`config.mk`:
```
export PLATFORM = ihp-sg13g2
export DESIGN_NAME = mem_arbiter
export DESIGN_NICKNAME = d
export VERILOG_FILES = /design/src/rtl/mem_arbiter.sv
export SDC_FILE = /design/constraint.sdc
export NUM_CORES = 1
export LEC_CHECK = 0
export ABC_AREA = 1
export BUFFER_PORTS_ARGS = -buffer_cell sg13g2_buf_2
export CORE_MARGIN = 20
export CORE_UTILIZATION = 30
export CTS_CLUSTER_DIAMETER = 80
export DETAILED_ROUTE_END_ITERATION = 10
export GPL_TIMING_DRIVEN = 0
export PLACE_DENSITY = 0.81
export SYNTH_ARGS = -nofsm -noshare
export SYNTH_HDL_FRONTEND = slang
export SYNTH_SLANG_ARGS = --single-unit
```
`constraint.sdc`:
```
create_clock -name clk -period 1.3 [get_ports clk]
set_input_delay 0.195 -clock clk [delete_from_list [all_inputs] [get_ports clk]]
set_output_delay 0.195 -clock clk [all_outputs]
set_load 0.03 [all_outputs]
```
`src/rtl/mem_arbiter.sv`:
```
// Round-robin arbiter sharing one single-port memory between fetch (I) and load/store (D).
// Grants are combinational; rdata/rvalid are steered to the owner exactly MEM_LATENCY cycles after issue.
module mem_arbiter #(
  parameter int A_WIDTH     = 32,
  parameter int DATA_WIDTH  = 32,
  parameter int MEM_LATENCY = 1
) (
  input  logic                  clk,
  input  logic                  rst,
  input  logic                  i_req,
  input  logic [A_WIDTH-1:0]    i_addr,
  output logic                  i_gnt,
  output logic                  i_rvalid,
  output logic [DATA_WIDTH-1:0] i_rdata,
  input  logic                  d_req,
  input  logic                  d_we,
  input  logic [A_WIDTH-1:0]    d_addr,
  input  logic [DATA_WIDTH-1:0] d_wdata,
  output logic                  d_gnt,
  output logic                  d_rvalid,
  output logic [DATA_WIDTH-1:0] d_rdata,
  output logic                  mem_en,
  output logic                  mem_we,
  output logic [A_WIDTH-1:0]    mem_addr,
  output logic [DATA_WIDTH-1:0] mem_wdata,
  input  logic [DATA_WIDTH-1:0] mem_rdata,
  output logic                  busy
);

  typedef enum logic {ST_IDLE, ST_WAIT} state_t;
  typedef enum logic {PORT_I, PORT_D} port_t;

  localparam logic [2:0] LAT = 3'(MEM_LATENCY);

  state_t     state_q, state_d;
  logic [2:0] cnt_q, cnt_d;
  port_t      owner_q, owner_d;
  port_t      last_q, last_d;

  logic  cmpl;
  logic  arb_ok;
  logic  gnt_vld;
  port_t gnt_port;

  always_ff @(posedge clk or negedge rst) begin
    if (!rst) begin
      state_q <= ST_IDLE;
      cnt_q   <= 3'd0;
      owner_q <= PORT_D;
      last_q  <= PORT_D;
    end else begin
      state_q <= state_d;
      cnt_q   <= cnt_d;
      owner_q <= owner_d;
      last_q  <= last_d;
    end
  end

  always_comb begin
    cmpl     = (state_q == ST_WAIT) && (cnt_q == LAT);
    // Gate with rst so no grant can leak out while reset is held.
    arb_ok   = rst && ((state_q == ST_IDLE) || cmpl);
    gnt_vld  = 1'b0;
    gnt_port = PORT_I;
    if (arb_ok) begin
      if (i_req && d_req) begin
        gnt_vld  = 1'b1;
        gnt_port = (last_q == PORT_D) ? PORT_I : PORT_D;
      end else if (i_req) begin
        gnt_vld  = 1'b1;
        gnt_port = PORT_I;
      end else if (d_req) begin
        gnt_vld  = 1'b1;
        gnt_port = PORT_D;
      end
    end
  end

  always_comb begin
    i_gnt     = gnt_vld && (gnt_port == PORT_I);
    d_gnt     = gnt_vld && (gnt_port == PORT_D);
    mem_en    = gnt_vld;
    mem_we    = d_gnt && d_we;
    mem_addr  = '0;
    mem_wdata = '0;
    if (d_gnt) begin
      mem_addr  = d_addr;
      mem_wdata = d_wdata;
    end else if (i_gnt) begin
      mem_addr  = i_addr;
    end
    i_rvalid = cmpl && (owner_q == PORT_I);
    d_rvalid = cmpl && (owner_q == PORT_D);
    i_rdata  = i_rvalid ? mem_rdata : '0;
    d_rdata  = d_rvalid ? mem_rdata : '0;
    busy     = (state_q == ST_WAIT);
  end

  always_comb begin
    state_d = state_q;
    cnt_d   = cnt_q;
    owner_d = owner_q;
    last_d  = last_q;
    if (gnt_vld) begin
      // A grant in the completion cycle re-arms the counter back-to-back.
      state_d = ST_WAIT;
      cnt_d   = 3'd1;
      owner_d = gnt_port;
      last_d  = gnt_port;
    end else if (cmpl) begin
      state_d = ST_IDLE;
      cnt_d   = 3'd0;
    end else if (state_q == ST_WAIT) begin
      cnt_d = cnt_q + 3'd1;
    end
  end

endmodule

```
`ihp-sg13g2_excerpts/config.mk`:
```
# Excerpt of ihp-sg13g2/config.mk
# A value set with ?= is a default, which the design's own settings replace.
export DONT_USE_CELLS += \
sg13g2_lgcp_1 \
sg13g2_sighold \
sg13g2_slgcp_1 \
sg13g2_dfrbp_2
export CORE_MARGIN ?= 17.5
export PLACE_DENSITY ?= 0.65
export MIN_ROUTING_LAYER    ?= Metal2
export MAX_ROUTING_LAYER    ?= Metal5
```
`ihp-sg13g2_excerpts/tech.lef`:
```
# Excerpt of ihp-sg13g2/lef/sg13g2_tech.lef
LAYER Metal1
  TYPE ROUTING ;
  DIRECTION HORIZONTAL ;
  PITCH 0.42 ;
  WIDTH 0.16 ;
END Metal1
LAYER Metal2
  TYPE ROUTING ;
  DIRECTION VERTICAL ;
  PITCH 0.48 ;
  WIDTH 0.20 ;
END Metal2
LAYER Metal3
  TYPE ROUTING ;
  DIRECTION HORIZONTAL ;
  PITCH 0.42 ;
  WIDTH 0.20 ;
END Metal3
LAYER Metal4
  TYPE ROUTING ;
  DIRECTION VERTICAL ;
  PITCH 0.48 ;
  WIDTH 0.20 ;
END Metal4
LAYER Metal5
  TYPE ROUTING ;
  DIRECTION HORIZONTAL ;
  PITCH 0.42 ;
  WIDTH 0.20 ;
END Metal5
# Excerpt of ihp-sg13g2/lef/sg13g2_stdcell.lef
SITE CoreSite
  CLASS CORE ;
  SIZE 0.48 BY 3.78 ;
END CoreSite
```
`ihp-sg13g2_excerpts/setRC.tcl`:
```
# Excerpt of ihp-sg13g2/setRC.tcl
# kohm/um and pF/um, for estimates until the routed wires are extracted.
set_layer_rc -layer Metal2 -resistance 2.53519E-03 -capacitance 1.69121E-04
set_layer_rc -layer Metal3 -resistance 1.54329E-03 -capacitance 1.82832E-04
set_layer_rc -layer Metal4 -resistance 6.31424E-04 -capacitance 1.66454E-04
set_layer_rc -layer Metal5 -resistance 6.84051E-04 -capacitance 8.57431E-05
set_wire_rc -signal -resistance 2.07259E-03 -capacitance 1.73072E-04
set_wire_rc -clock -resistance 2.48603E-03 -capacitance 1.44812E-04
```
`ihp-sg13g2_excerpts/cells.lib`:
```
/* An excerpt, not the whole library; the values are those that the flow read. It holds, for a
   selection of cell families, the type with the most instances after synthesis of run 1. It also
   covers part of the worst setup path after synthesis of run 1. Some of that path's arcs have their
   delay table, with only the index points near the path's slews and loads. The other tables are
   samples, cut to their first index points. Everything else is left out. */
/* ihp-sg13g2/lib/sg13g2_stdcell_typ_1p20V_25C.lib */
library (sg13g2_stdcell_typ_1p20V_25C) {
  delay_model : table_lookup;
  capacitive_load_unit (1,pf);
  leakage_power_unit : "1pW";
  time_unit : "1ns";
  voltage_unit : "1V";
  nom_temperature : 25;
  nom_voltage : 1.2;
  operating_conditions (sg13g2_stdcell_typ_1p20V_25C) {
    process : 1;
    temperature : 25;
    voltage : 1.2;
  }
  power_lut_template (POWER_7x7ds1) {
    variable_1 : input_transition_time;
    variable_2 : total_output_net_capacitance;
  }
  lu_table_template (TIMING_DELAY_7x7ds1) {
    variable_1 : input_net_transition;
    variable_2 : total_output_net_capacitance;
  }
  cell (sg13g2_buf_1) {
    area : 7.2576;
    cell_leakage_power : 110.317;
    pin (X) {
      direction : "output";
      function : "A";
      max_capacitance : 0.3;
      timing () {
        related_pin : "A";
        timing_sense : positive_unate;
        timing_type : combinational;
        cell_fall (TIMING_DELAY_7x7ds1) {
          index_1 ("0.0186, 0.0966");
          index_2 ("0.001, 0.0234, 0.039");
          values ( \
            "0.0526983, 0.107891, 0.142774", \
            "0.0854813, 0.142136, 0.177085" \
          );
        }
      }
    }
    pin (A) {
      direction : "input";
      capacitance : 0.00226339;
    }
  }
  cell (sg13g2_dfrbpq_1) {
    area : 48.9888;
    cell_leakage_power : 510.516;
    pin (Q) {
      direction : "output";
      function : "IQ";
      max_capacitance : 0.3;
    }
    pin (CLK) {
      direction : "input";
      capacitance : 0.00276968;
    }
    pin (D) {
      direction : "input";
      capacitance : 0.00141962;
    }
    pin (RESET_B) {
      direction : "input";
      capacitance : 0.00508666;
    }
    ff (IQ,IQN) {
      clear : "RESET_B'";
      clocked_on : "CLK";
      next_state : "D";
    }
  }
  cell (sg13g2_inv_1) {
    area : 5.4432;
    cell_leakage_power : 63.0032;
    pin (Y) {
      direction : "output";
      function : "!(A)";
      max_capacitance : 0.3;
      timing () {
        related_pin : "A";
        timing_sense : negative_unate;
        timing_type : combinational;
        cell_rise (TIMING_DELAY_7x7ds1) {
          index_1 ("0.0186, 0.0966");
          index_2 ("0.001, 0.0234");
          values ( \
            "0.0205647, 0.0848969", \
            "0.0398334, 0.127379" \
          );
        }
      }
    }
    pin (A) {
      direction : "input";
      capacitance : 0.00286745;
    }
  }
  cell (sg13g2_nand2_1) {
    area : 7.2576;
    cell_leakage_power : 81.2456;
    pin (Y) {
      direction : "output";
      function : "!(A*B)";
      max_capacitance : 0.3;
      timing () {
        related_pin : "B";
        timing_sense : negative_unate;
        timing_type : combinational;
        cell_fall (TIMING_DELAY_7x7ds1) {
          index_1 ("0.0966, 0.174, 0.3294");
          index_2 ("0.001, 0.0234");
          values ( \
            "0.0596944, 0.16506", \
            "0.0739712, 0.196359", \
            "0.0923331, 0.247586" \
          );
        }
      }
      internal_power () {
        related_pin : "B";
        rise_power (POWER_7x7ds1) {
          index_1 ("0.0186, 0.0966");
          index_2 ("0.001, 0.0234");
          values ( \
            "0.00191815, 0.00206323", \
            "0.00176814, 0.00192937" \
          );
        }
      }
    }
    pin (A) {
      direction : "input";
      capacitance : 0.00288593;
    }
    pin (B) {
      direction : "input";
      capacitance : 0.00297812;
    }
  }
  cell (sg13g2_nor2_1) {
    area : 7.2576;
    cell_leakage_power : 82.9235;
    pin (Y) {
      direction : "output";
      function : "!(A+B)";
      max_capacitance : 0.3;
      internal_power () {
        related_pin : "B";
        rise_power (POWER_7x7ds1) {
          index_1 ("0.0186, 0.0966, 0.174");
          index_2 ("0.001, 0.0234, 0.039");
          values ( \
            "0.00214703, 0.00254861, 0.00255102", \
            "0.00206685, 0.00230515, 0.00233929", \
            "0.00221496, 0.00228389, 0.00230219" \
          );
        }
      }
    }
    pin (A) {
      direction : "input";
      capacitance : 0.00304068;
    }
    pin (B) {
      direction : "input";
      capacitance : 0.00291906;
    }
  }
  cell (sg13g2_nor2b_1) {
    area : 9.072;
    pin (Y) {
      direction : "output";
      function : "!(A+!B_N)";
      max_capacitance : 0.3;
      timing () {
        related_pin : "A";
        timing_sense : negative_unate;
        timing_type : combinational;
        cell_rise (TIMING_DELAY_7x7ds1) {
          index_1 ("0.0186, 0.0966");
          index_2 ("0.0234, 0.039");
          values ( \
            "0.168088, 0.258256", \
            "0.20336, 0.293643" \
          );
        }
      }
    }
    pin (A) {
      direction : "input";
      capacitance : 0.00292348;
    }
    pin (B_N) {
      direction : "input";
      capacitance : 0.00226593;
    }
  }
}
```
The excerpt's cells in the synthesized netlist of run 1

Cells by type:

| library cell                  | number | area of all instances (sq um) |
|---|---|---|
| nand2_1                       | 71     | 515.3 |
| nor2_1                        | 68     | 493.5 |
| inv_1                         | 40     | 217.7 |
| nor2b_1                       | 35     | 317.5 |
| buf_1                         | 17     | 123.4 |
| dfrbpq_1                      | 5      | 244.9 |
| types not in the excerpt (11) | 50     | 566.1 |
| all cells                     | 286    | 2478.5 |

Cell delays on the worst setup path before layout of run 1

Ideal clock, no wire load.

Path kind: flip-flop to output port
Launch clock arrival: 0.0000 ns

Arc by arc:

| library cell | arc    | edges      | input slew (ns) | output load (pF) | cell delay (ns) | arrival at the output (ns) |
|---|---|---|---|---|---|---|
| dfrbpq_1     | CLK->Q | rise->rise | 0.0000          | 0.0390           | 0.2558          | 0.2558 |
| nand2_1      | B->Y   | rise->fall | 0.1656          | 0.0028           | 0.0822          | 0.3380 |
| inv_1        | A->Y   | fall->rise | 0.0464          | 0.0123           | 0.0641          | 0.4021 |
| nand2_1      | A->Y   | rise->fall | 0.0618          | 0.0057           | 0.0646          | 0.4667 |
| nor2b_1      | A->Y   | fall->rise | 0.0518          | 0.0329           | 0.2382          | 0.7049 |
| inv_1        | A->Y   | rise->fall | 0.2847          | 0.0124           | 0.1252          | 0.8301 |
| buf_1        | A->X   | fall->fall | 0.0921          | 0.0284           | 0.1515          | 0.9816 |
| nor2_1       | B->Y   | fall->rise | 0.0953          | 0.0300           | 0.2408          | 1.2224 |

Data arrival time: 1.2224 ns
Data required time: 1.1050 ns
Setup slack: -0.1174 ns

==> metrics.md, run 1 <==
| Metric | Value |
|---|---|
| Outcome | aborted with a tool error |
| Last stage reached | global routing (5_1_grt) |
| Stop Error | [ERROR DPL-0038] Utilization greater than 100%, impossible to legalize |
| Seq/Total Area, Yosys | roughly a tenth |
| Clock sinks | 5 |
| XOR/XNOR Fraction of Synth Area | less than 1% |
| Compound-Gate Fraction of Synth Area | roughly 1.1% |
| Commonest cells in the netlist | nand2_1 (71), nor2_1 (68), inv_1 (40) |
| Hold_buf cts | 0 |
| Worst End Pin Type | primary output |
| H-tree lvl count | 1 |
| Syn nets | ~420 |
| FF+latch count, synth | 5 |
| HPWL after DPL | 13.17 mm |
| # IOs | 268 |
| Post-synthesis cell type count | 17 |
| Mux cell area share after synthesis | 0% |
| Avg Cell Area, Syn | 8.666 um2 |
| Routability cong. | 0.6776 |
| IO Port Bufs | 267 |
| Mapped cell area | 2478 um2 |
| Pin count of the biggest net entering global routing | 9 |
| Die height | 130.9 um |
| Inst Count DP | around 570 |
| Clock Tree Root | buf_4 |
| Placement Rows | 23 |
| Gate Count Post-Synth | 286 |
| Most frequent cell after synthesis | nand2_1 |
| Synth area leaders | nand2_1 (21%), nor2_1 (20%), nand4_1 (14%), nor2b_1 (13%), dfrbpq_1 (9.9%) |
| Worst-case clock buffer depth | 2 |
| Main combinational cell family by area after synthesis | simple AND/OR/NAND/NOR gates |
| Initial Util | 31.42% |
| Worst slack, placed | -0.1819 ns |
| Share of the synthesized area in the top cell type | 20.79% |
| CTS Buf Count | 3 |
| Yosys warns | 1 |
| Simple-Gate Fraction of Synth Area | 69.91% |
| Die Width | 130.9 um |
| GRT worst endpoint | mem_wdata[23] |
| Synth area leader | nand2_1 |
| Most used DFF post-synth | dfrbpq_1 |
## metrics by stage
step                      hold slack (ns)  cell area, um2
after global placement             0.3176            4901
after detailed placement           0.3268            5053
after CTS                          0.2497            6437
after floorplan                    0.2920            2478
## cells by family after synthesis
kind of cell,count (synthesis)
xor+xnor,1
buf+inv,65
flops,5
compound gates,3
simple gates,212
## repair_timing
action,CTS
endpoints found under the setup margin,112
pin swaps,6
endpoints found under the hold margin,0
gates resized for setup,185
setup buffers,24
==> run 2: changes to the inputs <==
--- a/config.mk
+++ b/config.mk
@@ -8,11 +8,10 @@
 export ABC_AREA = 1
 export BUFFER_PORTS_ARGS = -buffer_cell sg13g2_buf_2
 export CORE_MARGIN = 20
-export CORE_UTILIZATION = 30
-export CTS_CLUSTER_DIAMETER = 80
+export CORE_UTILIZATION = 20
 export DETAILED_ROUTE_END_ITERATION = 10
 export GPL_TIMING_DRIVEN = 0
-export PLACE_DENSITY = 0.81
+export PLACE_DENSITY_LB_ADDON = 0.15
 export SYNTH_ARGS = -nofsm -noshare
 export SYNTH_HDL_FRONTEND = slang
 export SYNTH_SLANG_ARGS = --single-unit
==> metrics.md, run 2 <==
| Metric | Value |
|---|---|
| Multi-input gate area | 2085 um2 |
| R2R Setup Slk | 0.30 ns |
| Largest register by flop count | cnt_q |
| Worst-case clock buffer depth | 2 (unchanged) |
| Placement Rows | 28 (+22%) |
| Most used DFF post-synth | dfrbpq_1 |
| Clock sinks | 5 (unchanged) |
| Inst Count DP | 574 (unchanged) |
| Yosys warns | 1 (unchanged) |
| Seq/Total Area, Yosys | 9.883% (unchanged) |
| Diode count | 0 |
| Drt pass-1 iters | 4 |
| Reg2Reg Launch Point | cnt_q[1] |
| Max-fanout violation count | 0 |
| Switch share | 48.20% |
| Slew Limit Fails | 0 |
| Max cap viols | 0 |
| Clk slew on worst S/H paths | ~0.03 ns |
| FMAX | 0.6997 GHz |
| Tcrit/Tclk final | 109.9% |
| Commonest cells in the netlist | nand2_1 (71), nor2_1 (68), inv_1 (40) |
| CTS tree | built |
| Leakage | ~400 nW |
| Crit Path Class | flop to output port |
| Synth area leaders | nand2_1 (21%), nor2_1 (20%), nand4_1 (14%), nor2b_1 (13%), dfrbpq_1 (9.9%) |
| Total routed wirelength | 15.64 mm |
| Final hold vios | 0 |
| First-pass GRT wire length | 21.23 mm |
| HPWL after DPL | 12.92 mm (-1.9%) |
| # DRC | 0 |
| Die height | 151.3 um (+16%) |
| Post-Route Utilization | 57.71% |
| Critical path endpoint category | output port |
| Mapped cell area | 2478 um2 (unchanged) |
| GRT Total Usage | roughly 8.4% |
| Final total power | between 0.002 and 0.003 W |
| DR WL Metal3 | 6.984 mm |
| Startpoint Class | flop |
| Area of the core | around 12000 um2 |
| DR iter-0 viols | 87 |
| Avg Cell Area, Syn | 8.666 um2 (unchanged) |
| Post-synthesis cell type count | 17 (unchanged) |
| Synth area leader | nand2_1 |
| Clk_skew | around 0.0021 ns |
| Vias in the first global route | about 2.7k |
| Setup ws final | -0.1291 ns |
| WHS | 0.2643 ns |
| Logic gate share of total power | approximately 86% |
| Initial Util | 21.12% (-10 points) |
| Worst EP required | ~1.1 ns |
| IO Port Bufs | 267 (unchanged) |
| Outcome | complete, but fails checks |
| CP Max Fanout | 7 |
| Vias | 2791 |
| Worst skew pair latency | ~0.16 ns |
| Routability cong. | 0.6375 (-5.9%) |
| Final number of setup-violating endpoints | 61 |
| Post-route ant nets | 0 |
| Hold_buf cts | 0 (unchanged) |
| Layout Nets | 732 |
| Most frequent cell after synthesis | nand2_1 |
| R2r worst-path depth | 9 |
| Commonest non-fill, non-tap cell in the layout | buf_2 |
| Die Width | 151.3 um (+16%) |
| Worst Tran Pin Value | 0.1615 ns |
| DR vias/cell | 4.667 |
| Share of the synthesized area in the top cell type | 20.79% (unchanged) |
| Metal2 Routed Length | approximately 8.5 mm |
| Max FFs per register | 3 |
| Final min period | between 1 and 1.5 ns |
| Area Growth Syn to Fin | 173.3% |
| Num tapcells | 0 |
| Clock Tree Root | buf_4 |
| Peak VDD IR | 4.438 mV |
| Metal4 WL | 166 um |
| PwrDens | 422.3 nW/um2 |
| Gate Count Post-Synth | 286 (unchanged) |
| Clk pwr share | 4.5% |
| Sequential share of power | roughly 10% |
| Switching Power | 0.001378 W |
| FF+latch count, synth | 5 (unchanged) |
| Register area | 250.4 um2 |
| Failing checks | setup timing |
| CP startpoint | cnt_q[1] |
| Unrepaired setup endpoints after global routing | yes |
| Most frequent cells in the layout | buf_2 (229), nor2_1 (67), nand2_2 (65) |
| Reg-to-Reg End | last_q |
| Initial antenna violation count | 0 |
| CTS Buf Count | 3 (unchanged) |
| Area of the die | 22900 um2 |
| Share of cells above drive strength 1 | 67.73% |
| Arrival time worst endpoint | 1.23 ns |
| GR Overflow Total | 0 |
| Pin count of the biggest net entering global routing | 9 |
| Internal power | roughly 0.0015 W |
| Non-Filler Instances | about 600 |
| Routed len/inst | roughly 26 um |
| Syn nets | 419 (unchanged) |
| Max_slew headroom | 93.56% |
| Worst Hold Class | input port to asynchronous set/reset pin |
| Filler instances | 701 |
| H-tree lvl count | 1 (unchanged) |
| # IOs | 268 (unchanged) |
==> run 2: cell counts after synthesis <==
No cell type changed its count.
==> run 2: timing repair <==
action / 4_1_cts / 5_1_grt
gates resized for setup: 155 / 103
pin swaps: 2 / 7
setup endpoints to repair: 115 / 113
hold endpoints to repair: 0 / 0
setup buffers: 11 / 11
==> run 2: stage by stage <==
stage / setup TNS, ns / setup WS [ns] / cell area (um2)
2_1_floorplan: -7.029 / -0.1173 / 2478
3_3_place_gp: 0 / 0.02092 / 4901
3_5_place_dp: -5.367 / -0.1771 / 5053
4_1_cts: -3.363 / -0.08896 / 6142
5_1_grt: -12.45 / -0.2026 / 6773
6_report: -4.568 / -0.1291 / 6773
==> run 2: logic make-up after synthesis <==
group | Yosys count | share of synthesized area, %
buffers and inverters | 65 | 18.52
AND/OR/NAND/NOR | 212 | 69.91
AO/OA/AOI/OAI | 3 | 1.098
XOR/XNOR | 1 | 0.5857
flip-flops | 5 | 9.883
==> run 2: worst max-delay path by stage <==
stage	to	slack, ns	cells after the start
5_1_grt	mem_wdata[27]	-0.20	10
3_3_place_gp	mem_addr[2]	0.02	10
2_1_floorplan	i_rdata[10]	-0.12	7
3_5_place_dp	mem_addr[20]	-0.18	10
4_1_cts	mem_wdata[3]	-0.09	10
6_report	mem_wdata[27]	-0.13	10
==> run 2: critical path, cell delays in order (launching register included) <==
cell	delay, ns
dfrbpq_2	0.19
nor2_2	0.07
a21oi_2	0.07
nor2b_1	0.06
buf_2	0.13
nand2_2	0.10
buf_8	0.11
buf_16	0.08
buf_2	0.07
nor2b_1	0.07
buf_2	0.13
==> run 2: layer usage <==
layer,vias to the layer above,share of wire [%],global-route usage [%]
Metal1,1497,-,-
Metal2,1254,54,20.55
Metal3,40,45,13.64
Metal4,0,1.1,0.03948
Metal5,-,0,0
==> run 2: cell type report <==
cell class | count | area share [%]
Timing Repair Buffer | 309 | 56.76
Multi-Input combinational cell | 216 | 30.78
Buffer | 23 | 4.474
Sequential cell | 5 | 3.697
Inverter | 41 | 3.563
Clock buffer | 3 | 0.6429
Clock inverter | 1 | 0.08036
==> run 2: power by group through the flow <==
stage	registers, W	clock network (W)	logic (W)
global placement	0.000275	0	0.00173
floorplan	0.000280	0	0.00103
CTS	0.000281	0.000131	0.00223
finish	0.000280	0.000128	0.00245
global route	0.000284	0.000137	0.00258
detailed placement	0.000277	0	0.00179
(Power assumes the default switching activity.)
==> run 3: changes to the inputs <==
--- a/config.mk
+++ b/config.mk
@@ -6,9 +6,12 @@
 export NUM_CORES = 1
 export LEC_CHECK = 0
 export ABC_AREA = 1
+export ABC_CLOCK_PERIOD_IN_PS = 1200
 export BUFFER_PORTS_ARGS = -buffer_cell sg13g2_buf_2
+export CELL_PAD_IN_SITES_DETAIL_PLACEMENT = 1
+export CELL_PAD_IN_SITES_GLOBAL_PLACEMENT = 1
 export CORE_MARGIN = 20
-export CORE_UTILIZATION = 20
+export CORE_UTILIZATION = 15
 export DETAILED_ROUTE_END_ITERATION = 10
 export GPL_TIMING_DRIVEN = 0
 export PLACE_DENSITY_LB_ADDON = 0.15
==> constraint.sdc (replaced) <==
create_clock -name clk -period 1.2 [get_ports clk]
set_input_delay 0.18 -clock clk [delete_from_list [all_inputs] [get_ports clk]]
set_output_delay 0.18 -clock clk [all_outputs]
set_load 0.03 [all_outputs]
==> metrics.md, run 3 (synthesis gave the netlist of run 2 again) <==
| Metric | Value |
|---|---|
| Commonest non-fill, non-tap cell in the layout | buf_2 |
| Clock sinks | 5 (unchanged) |
| H-tree lvl count | 1 (unchanged) |
| Max FFs per register | 3 (unchanged) |
| Startpoint Class | flop |
| Critical path endpoint category | output port |
| Area of the core | 15990 um2 (+36%) |
| Diode count | 0 (unchanged) |
| Max cap viols | 0 (unchanged) |
| DR vias/cell | 4.758 (+1.9%) |
| Arrival time worst endpoint | 1.23 ns (about the same) |
| Post-Route Utilization | 52.58% (-5.1 points) |
| Clk slew on worst S/H paths | 0.03 ns (about the same) |
| Max_slew headroom | 92.70% (-0.86 points) |
| CTS Buf Count | 3 (unchanged) |
| Final min period | roughly 1.4 ns |
| Register area | 254.0 um2 (+1.4%) |
| Max-fanout violation count | 0 (unchanged) |
| Worst Hold Class | input port to asynchronous set/reset pin |
| Area of the die | 28410 um2 (+24%) |
| Share of cells above drive strength 1 | 76.29% (+8.6 points) |
| Worst-case clock buffer depth | 2 (unchanged) |
| DR iter-0 viols | 79 (-9.2%) |
| Most frequent cells in the layout | buf_2 (166), buf_8 (132), nor2_2 (64) |
| Num tapcells | 0 (unchanged) |
| Final number of setup-violating endpoints | 122 (+100%) |
| Final total power | 0.004296 W (+50%) |
| Vias in the first global route | 3115 (+13%) |
| CP Max Fanout | 8 (+1) |
| Clock Tree Root | buf_4 |
| Peak VDD IR | 10.44 mV (+140%) |
| Routed len/inst | 32.11 um (+23%) |
| Multi-input gate area | 2292 um2 (+9.9%) |
| Setup ws final | -0.2086 ns (-0.07946 ns) |
| IO Port Bufs | 267 (unchanged) |
| GR Overflow Total | 0 (unchanged) |
| Worst skew pair latency | 0.16 ns (about the same) |
| Area Growth Syn to Fin | 239.2% |
| GRT Total Usage | 8.794% (+0.44 points) |
| Leakage | 536.3 nW (+38%) |
| Clk_skew | 0.003805 ns (+0.001742 ns) |
| Pin count of the biggest net entering global routing | 9 (unchanged) |
| Filler instances | 1143 (+63%) |
| Routability cong. | 0.6393 (+0.28%) |
| PwrDens | 511.0 nW/um2 (+21%) |
| Worst Tran Pin Value | 0.1830 ns (+0.02155 ns) |
| Initial Util | 15.50% (-5.6 points) |
| Final hold vios | 0 (unchanged) |
| Drt pass-1 iters | 4 (unchanged) |
| Layout Nets | 754 (+3.0%) |
| Unrepaired setup endpoints after global routing | yes |
| First-pass GRT wire length | 27.04 mm (+27%) |
| # IOs | 268 (unchanged) |
| Worst EP required | 1.02 ns (-0.09 ns) |
| Die height | 168.5 um (+11%) |
| Slew Limit Fails | 0 (unchanged) |
| Post-route ant nets | 0 (unchanged) |
| Outcome | complete, but fails checks |
| Largest register by flop count | cnt_q |
| FMAX | 0.7099 GHz |
| Crit Path Class | flop to output port |
| HPWL after DPL | 14.96 mm (+16%) |
| Tcrit/Tclk final | 117.4% |
| R2R Setup Slk | -0.08 ns (-0.38 ns) |
| # DRC | 0 (unchanged) |
| Die Width | 168.5 um (+11%) |
| Placement Rows | 33 (+18%) |
| Total routed wirelength | 19.91 mm (+27%) |
| Initial antenna violation count | 0 (unchanged) |
| Failing checks | setup timing |
| CTS tree | built |
| Vias | 2950 (+5.7%) |
## run 3: cell types whose count changed in the layout (fill, tap and decap cells not counted), moves of 3 or more
cell | previous run | this run
nand2_2 | 65 | 61
buf_16 | 8 | 13
nor2_1 | 67 | 5
nor2_2 | 2 | 64
buf_1 | 26 | 37
nor2b_2 | 19 | 16
nor2b_1 | 16 | 19
buf_8 | 57 | 132
nand2_1 | 7 | 11
inv_2 | 4 | 1
buf_4 | 15 | 9
buf_2 | 229 | 166
## run 3: final timing paths
path	startpoint	end	cells after the start
worst min-delay path	rst	last_q	1
worst max register to register	cnt_q[1]	cnt_q[1]	14
min in group clk	last_q	last_q	2
worst min register to register	last_q	last_q	2
worst max-delay path	cnt_q[1]	mem_wdata[14]	10
max in group asynchronous	rst	cnt_q[2]	1
## run 3: critical path, stage by stage, from the launching register on
cell,delay (ns)
dfrbpq_2,0.19
nor2_2,0.08
a21oi_2,0.08
nor2b_1,0.07
buf_4,0.12
nand2_2,0.09
buf_8,0.11
buf_8,0.08
buf_16,0.07
nor2b_1,0.06
buf_2,0.13
## run 3: area by class of cell
class	count	area share [%]
repair buffers	330	61.00
multi-input cells	216	27.26
plain buffers	24	5.202
flip-flops and latches	5	3.022
inverters	41	2.935
clock buffers	3	0.5180
clock inverters	1	0.06475
## run 3: stage by stage
step | setup TNS (ns) | setup slack [ns] | hold slack, ns | instance area [um2] | cells
CTS | -13.68 | -0.1765 | 0.2469 | 7967 | 606
global route | -23.17 | -0.3104 | 0.2533 | 8406 | 620
detailed placement | -17.73 | -0.3245 | 0.3380 | 5291 | 574
finish | -13.31 | -0.2086 | 0.2447 | 8406 | 620
global placement | -3.291 | -0.08387 | 0.3248 | 5138 | 553
floorplan | 0 | 0.01032 | 0.2770 | 2716 | 286
## run 3: power breakdown
part           internal (W)  switching (W)
clock             0.0000935      0.0000483
sequential         0.000284      0.0000262
combinational       0.00211        0.00173
total               0.00249        0.00181
## run 3: repair_timing
item,4_1_cts,5_1_grt
setup buffers,29,15
hold buffers,0,0
resized for setup,358,58
cloned,0,0
pin swaps,21,11
endpoints found under the setup margin,128,134
## run 3: routing by layer
metal / share of wire [%] / up-vias / GRT usage, % / wire length (um)
Metal2: 57 / 1377 / 23.12 / 11290
Metal5: 0 / - / 0 / 0
Metal4: 0.53 / 0 / 0 / 105
Metal3: 43 / 31 / 13.26 / 8515
Metal1: - / 1542 / - / -
==> run 4: changes to the inputs <==
--- a/config.mk
+++ b/config.mk
@@ -15,6 +15,7 @@
 export DETAILED_ROUTE_END_ITERATION = 10
 export GPL_TIMING_DRIVEN = 0
 export PLACE_DENSITY_LB_ADDON = 0.15
+export RECOVER_POWER = 25
 export SYNTH_ARGS = -nofsm -noshare
 export SYNTH_HDL_FRONTEND = slang
 export SYNTH_SLANG_ARGS = --single-unit
==> metrics.md, run 4 (synthesis gave the netlist of run 2 again) <==
| Metric | Value |
|---|---|
| Largest register by flop count | cnt_q |
| Register area | 254.0 um2 (unchanged) |
| Worst Path Buf+Inv | 5 (unchanged) |
| Layout Nets | 754 (unchanged) |
| Startpoint Class | flop |
| Commonest non-fill, non-tap cell in the layout | buf_2 |
| WHS | 0.3131 ns (+0.06835 ns) |
| Sum Neg Setup Slack | -13.28 ns (+0.02730 ns) |
| GR Overflow Total | 0 (unchanged) |
| Drt pass-1 iters | 4 (unchanged) |
| Area of the core | 15990 um2 (unchanged) |
| Max-fanout violation count | 0 (unchanged) |
| H-tree lvl count | 1 (unchanged) |
| Total routed wirelength | 19.90 mm (about the same) |
| Critical path endpoint category | output port |
| Max_slew headroom | 92.70% (unchanged) |
| Reg2Reg Launch Point | cnt_q[1] |
| Max cap viols | 0 (unchanged) |
| Routed len/inst | 32.09 um (about the same) |
| Tcrit/Tclk final | 117.4% (about the same) |
| Peak VDD IR | 10.44 mV (about the same) |
| Unrepaired setup endpoints after global routing | yes |
| Routability cong. | 0.6393 (unchanged) |
| CP startpoint | cnt_q[1] |
| Initial Util | 15.50% (unchanged) |
| Crit Path Class | flop to output port |
| CP Max Fanout | 8 (unchanged) |
| DR vias/cell | 4.774 (+0.34%) |
| Clock Tree Root | buf_4 |
| Diode count | 0 (unchanged) |
| Most frequent cells in the layout | buf_2 (165), buf_8 (132), nor2_2 (64) |
| GRT Total Usage | 8.794% (unchanged) |
| HPWL after DPL | 14.96 mm (unchanged) |
| IO Port Bufs | 267 (unchanged) |
| CTS Buf Count | 3 (unchanged) |
| Critical path's slowest cell | dfrbpq_2 |
| Num tapcells | 0 (unchanged) |
| Max FFs per register | 3 (unchanged) |
| Hold_buf cts | 0 (unchanged) |
| Clk_skew | 0.003805 ns (-0.0000002800 ns) |
| Post-Route Utilization | 52.57% (about the same) |
| Arrival time worst endpoint | 1.23 ns (about the same) |
| Slew Limit Fails | 0 (unchanged) |
| Area of the die | 28410 um2 (unchanged) |
| Post-route ant nets | 0 (unchanged) |
| Worst slack, placed | -0.3245 ns (unchanged) |
| Placement Rows | 33 (unchanged) |
| Worst Tran Pin Value | 0.1830 ns (unchanged) |
| Pin count of the biggest net entering global routing | 9 (unchanged) |
| R2R Setup Slk | -0.08 ns (about the same) |
| # DRC | 0 (unchanged) |
| WP depth | 10 (unchanged) |
| Leakage | 536.2 nW (about the same) |
| Final hold vios | 0 (unchanged) |
| Largest stage delay, worst path | 0.19 ns (about the same) |
| Share of cells above drive strength 1 | 76.13% (-0.16 points) |
| Die Width | 168.5 um (unchanged) |
| Setup ws final | -0.2084 ns (+0.0002180 ns) |
| Vias | 2960 (+0.34%) |
| DR iter-0 viols | 78 (-1.3%) |
| Failing checks | setup timing |
| Area Growth Syn to Fin | 239.1% (about the same) |
| Reg-to-Reg End | cnt_q[1] |
| Outcome | complete, but fails checks |
| Worst EP required | 1.02 ns (about the same) |
| FMAX | 0.7100 GHz (about the same) |
| Clock sinks | 5 (unchanged) |
| Crit-path leading delay family | buffers and inverters |
| # IOs | 268 (unchanged) |
| Worst Hold Class | input port to asynchronous set/reset pin |
| Filler instances | 1144 (+0.087%) |
| Vias in the first global route | 3115 (unchanged) |
| R2r worst-path depth | 14 (unchanged) |
| Clk slew on worst S/H paths | 0.03 ns (about the same) |
| Final min period | 1.408 ns (-0.0002180 ns) |
| PwrDens | 511.1 nW/um2 (about the same) |
| Multi-input gate area | 2292 um2 (unchanged) |
| Initial antenna violation count | 0 (unchanged) |
| Final number of setup-violating endpoints | 122 (unchanged) |
| CTS tree | built |
| Worst-case clock buffer depth | 2 (unchanged) |
| Die height | 168.5 um (unchanged) |
| First-pass GRT wire length | 27.04 mm (unchanged) |
| CP cell instances | nor2_2 -> a21oi_2 -> nor2b_1 -> buf_4 -> nand2_2 -> buf_8 -> buf_8 -> buf_16 -> nor2b_1 -> buf_2 |
| Worst skew pair latency | 0.16 ns (about the same) |
-- run 4: metal layers --
layer,wire length (um),global-route usage (%)
Metal2,11250,23.12
Metal3,8519,13.26
Metal4,123,0
Metal5,0,0
-- run 4: final cells by class --
cell class	instances	area share, %
inverter	41	2.936
clock buffer	3	0.5181
sequential	5	3.022
timing repair buffer	330	60.99
multi-input combinational	216	27.27
clock inverter	1	0.06477
buffer	24	5.203
-- run 4: what timing repair did --
item / CTS / global route
resized for setup: 358 / 58
setup endpoints to repair: 128 / 134
setup buffers: 29 / 15
pin swaps: 21 / 11
-- run 4: stage by stage --
step	instances	area, um2	total power (W)
4_1_cts	606	7967	0.004104
3_3_place_gp	553	5138	0.002353
2_1_floorplan	286	2716	0.001562
6_report	620	8404	0.004296
5_1_grt	620	8404	0.004486
3_5_place_dp	574	5291	0.002432
-- run 4: worst max-delay path by stage --
stage	slack (ns)	to
2_1_floorplan	0.01	d_rdata[10]
3_3_place_gp	-0.08	mem_addr[22]
3_5_place_dp	-0.32	mem_addr[30]
4_1_cts	-0.18	mem_wdata[27]
5_1_grt	-0.31	mem_wdata[14]
6_report	-0.21	mem_wdata[14]
-- run 4: report_power, final --
| part | total, W | switching (W) | internal (W) |
|---|---|---|---|
| Clock | 0.000142 | 0.0000482 | 0.0000935 |
| Sequential | 0.000310 | 0.0000262 | 0.000284 |
| Combinational | 0.00384 | 0.00173 | 0.00211 |
| Total | 0.00430 | 0.00181 | 0.00249 |
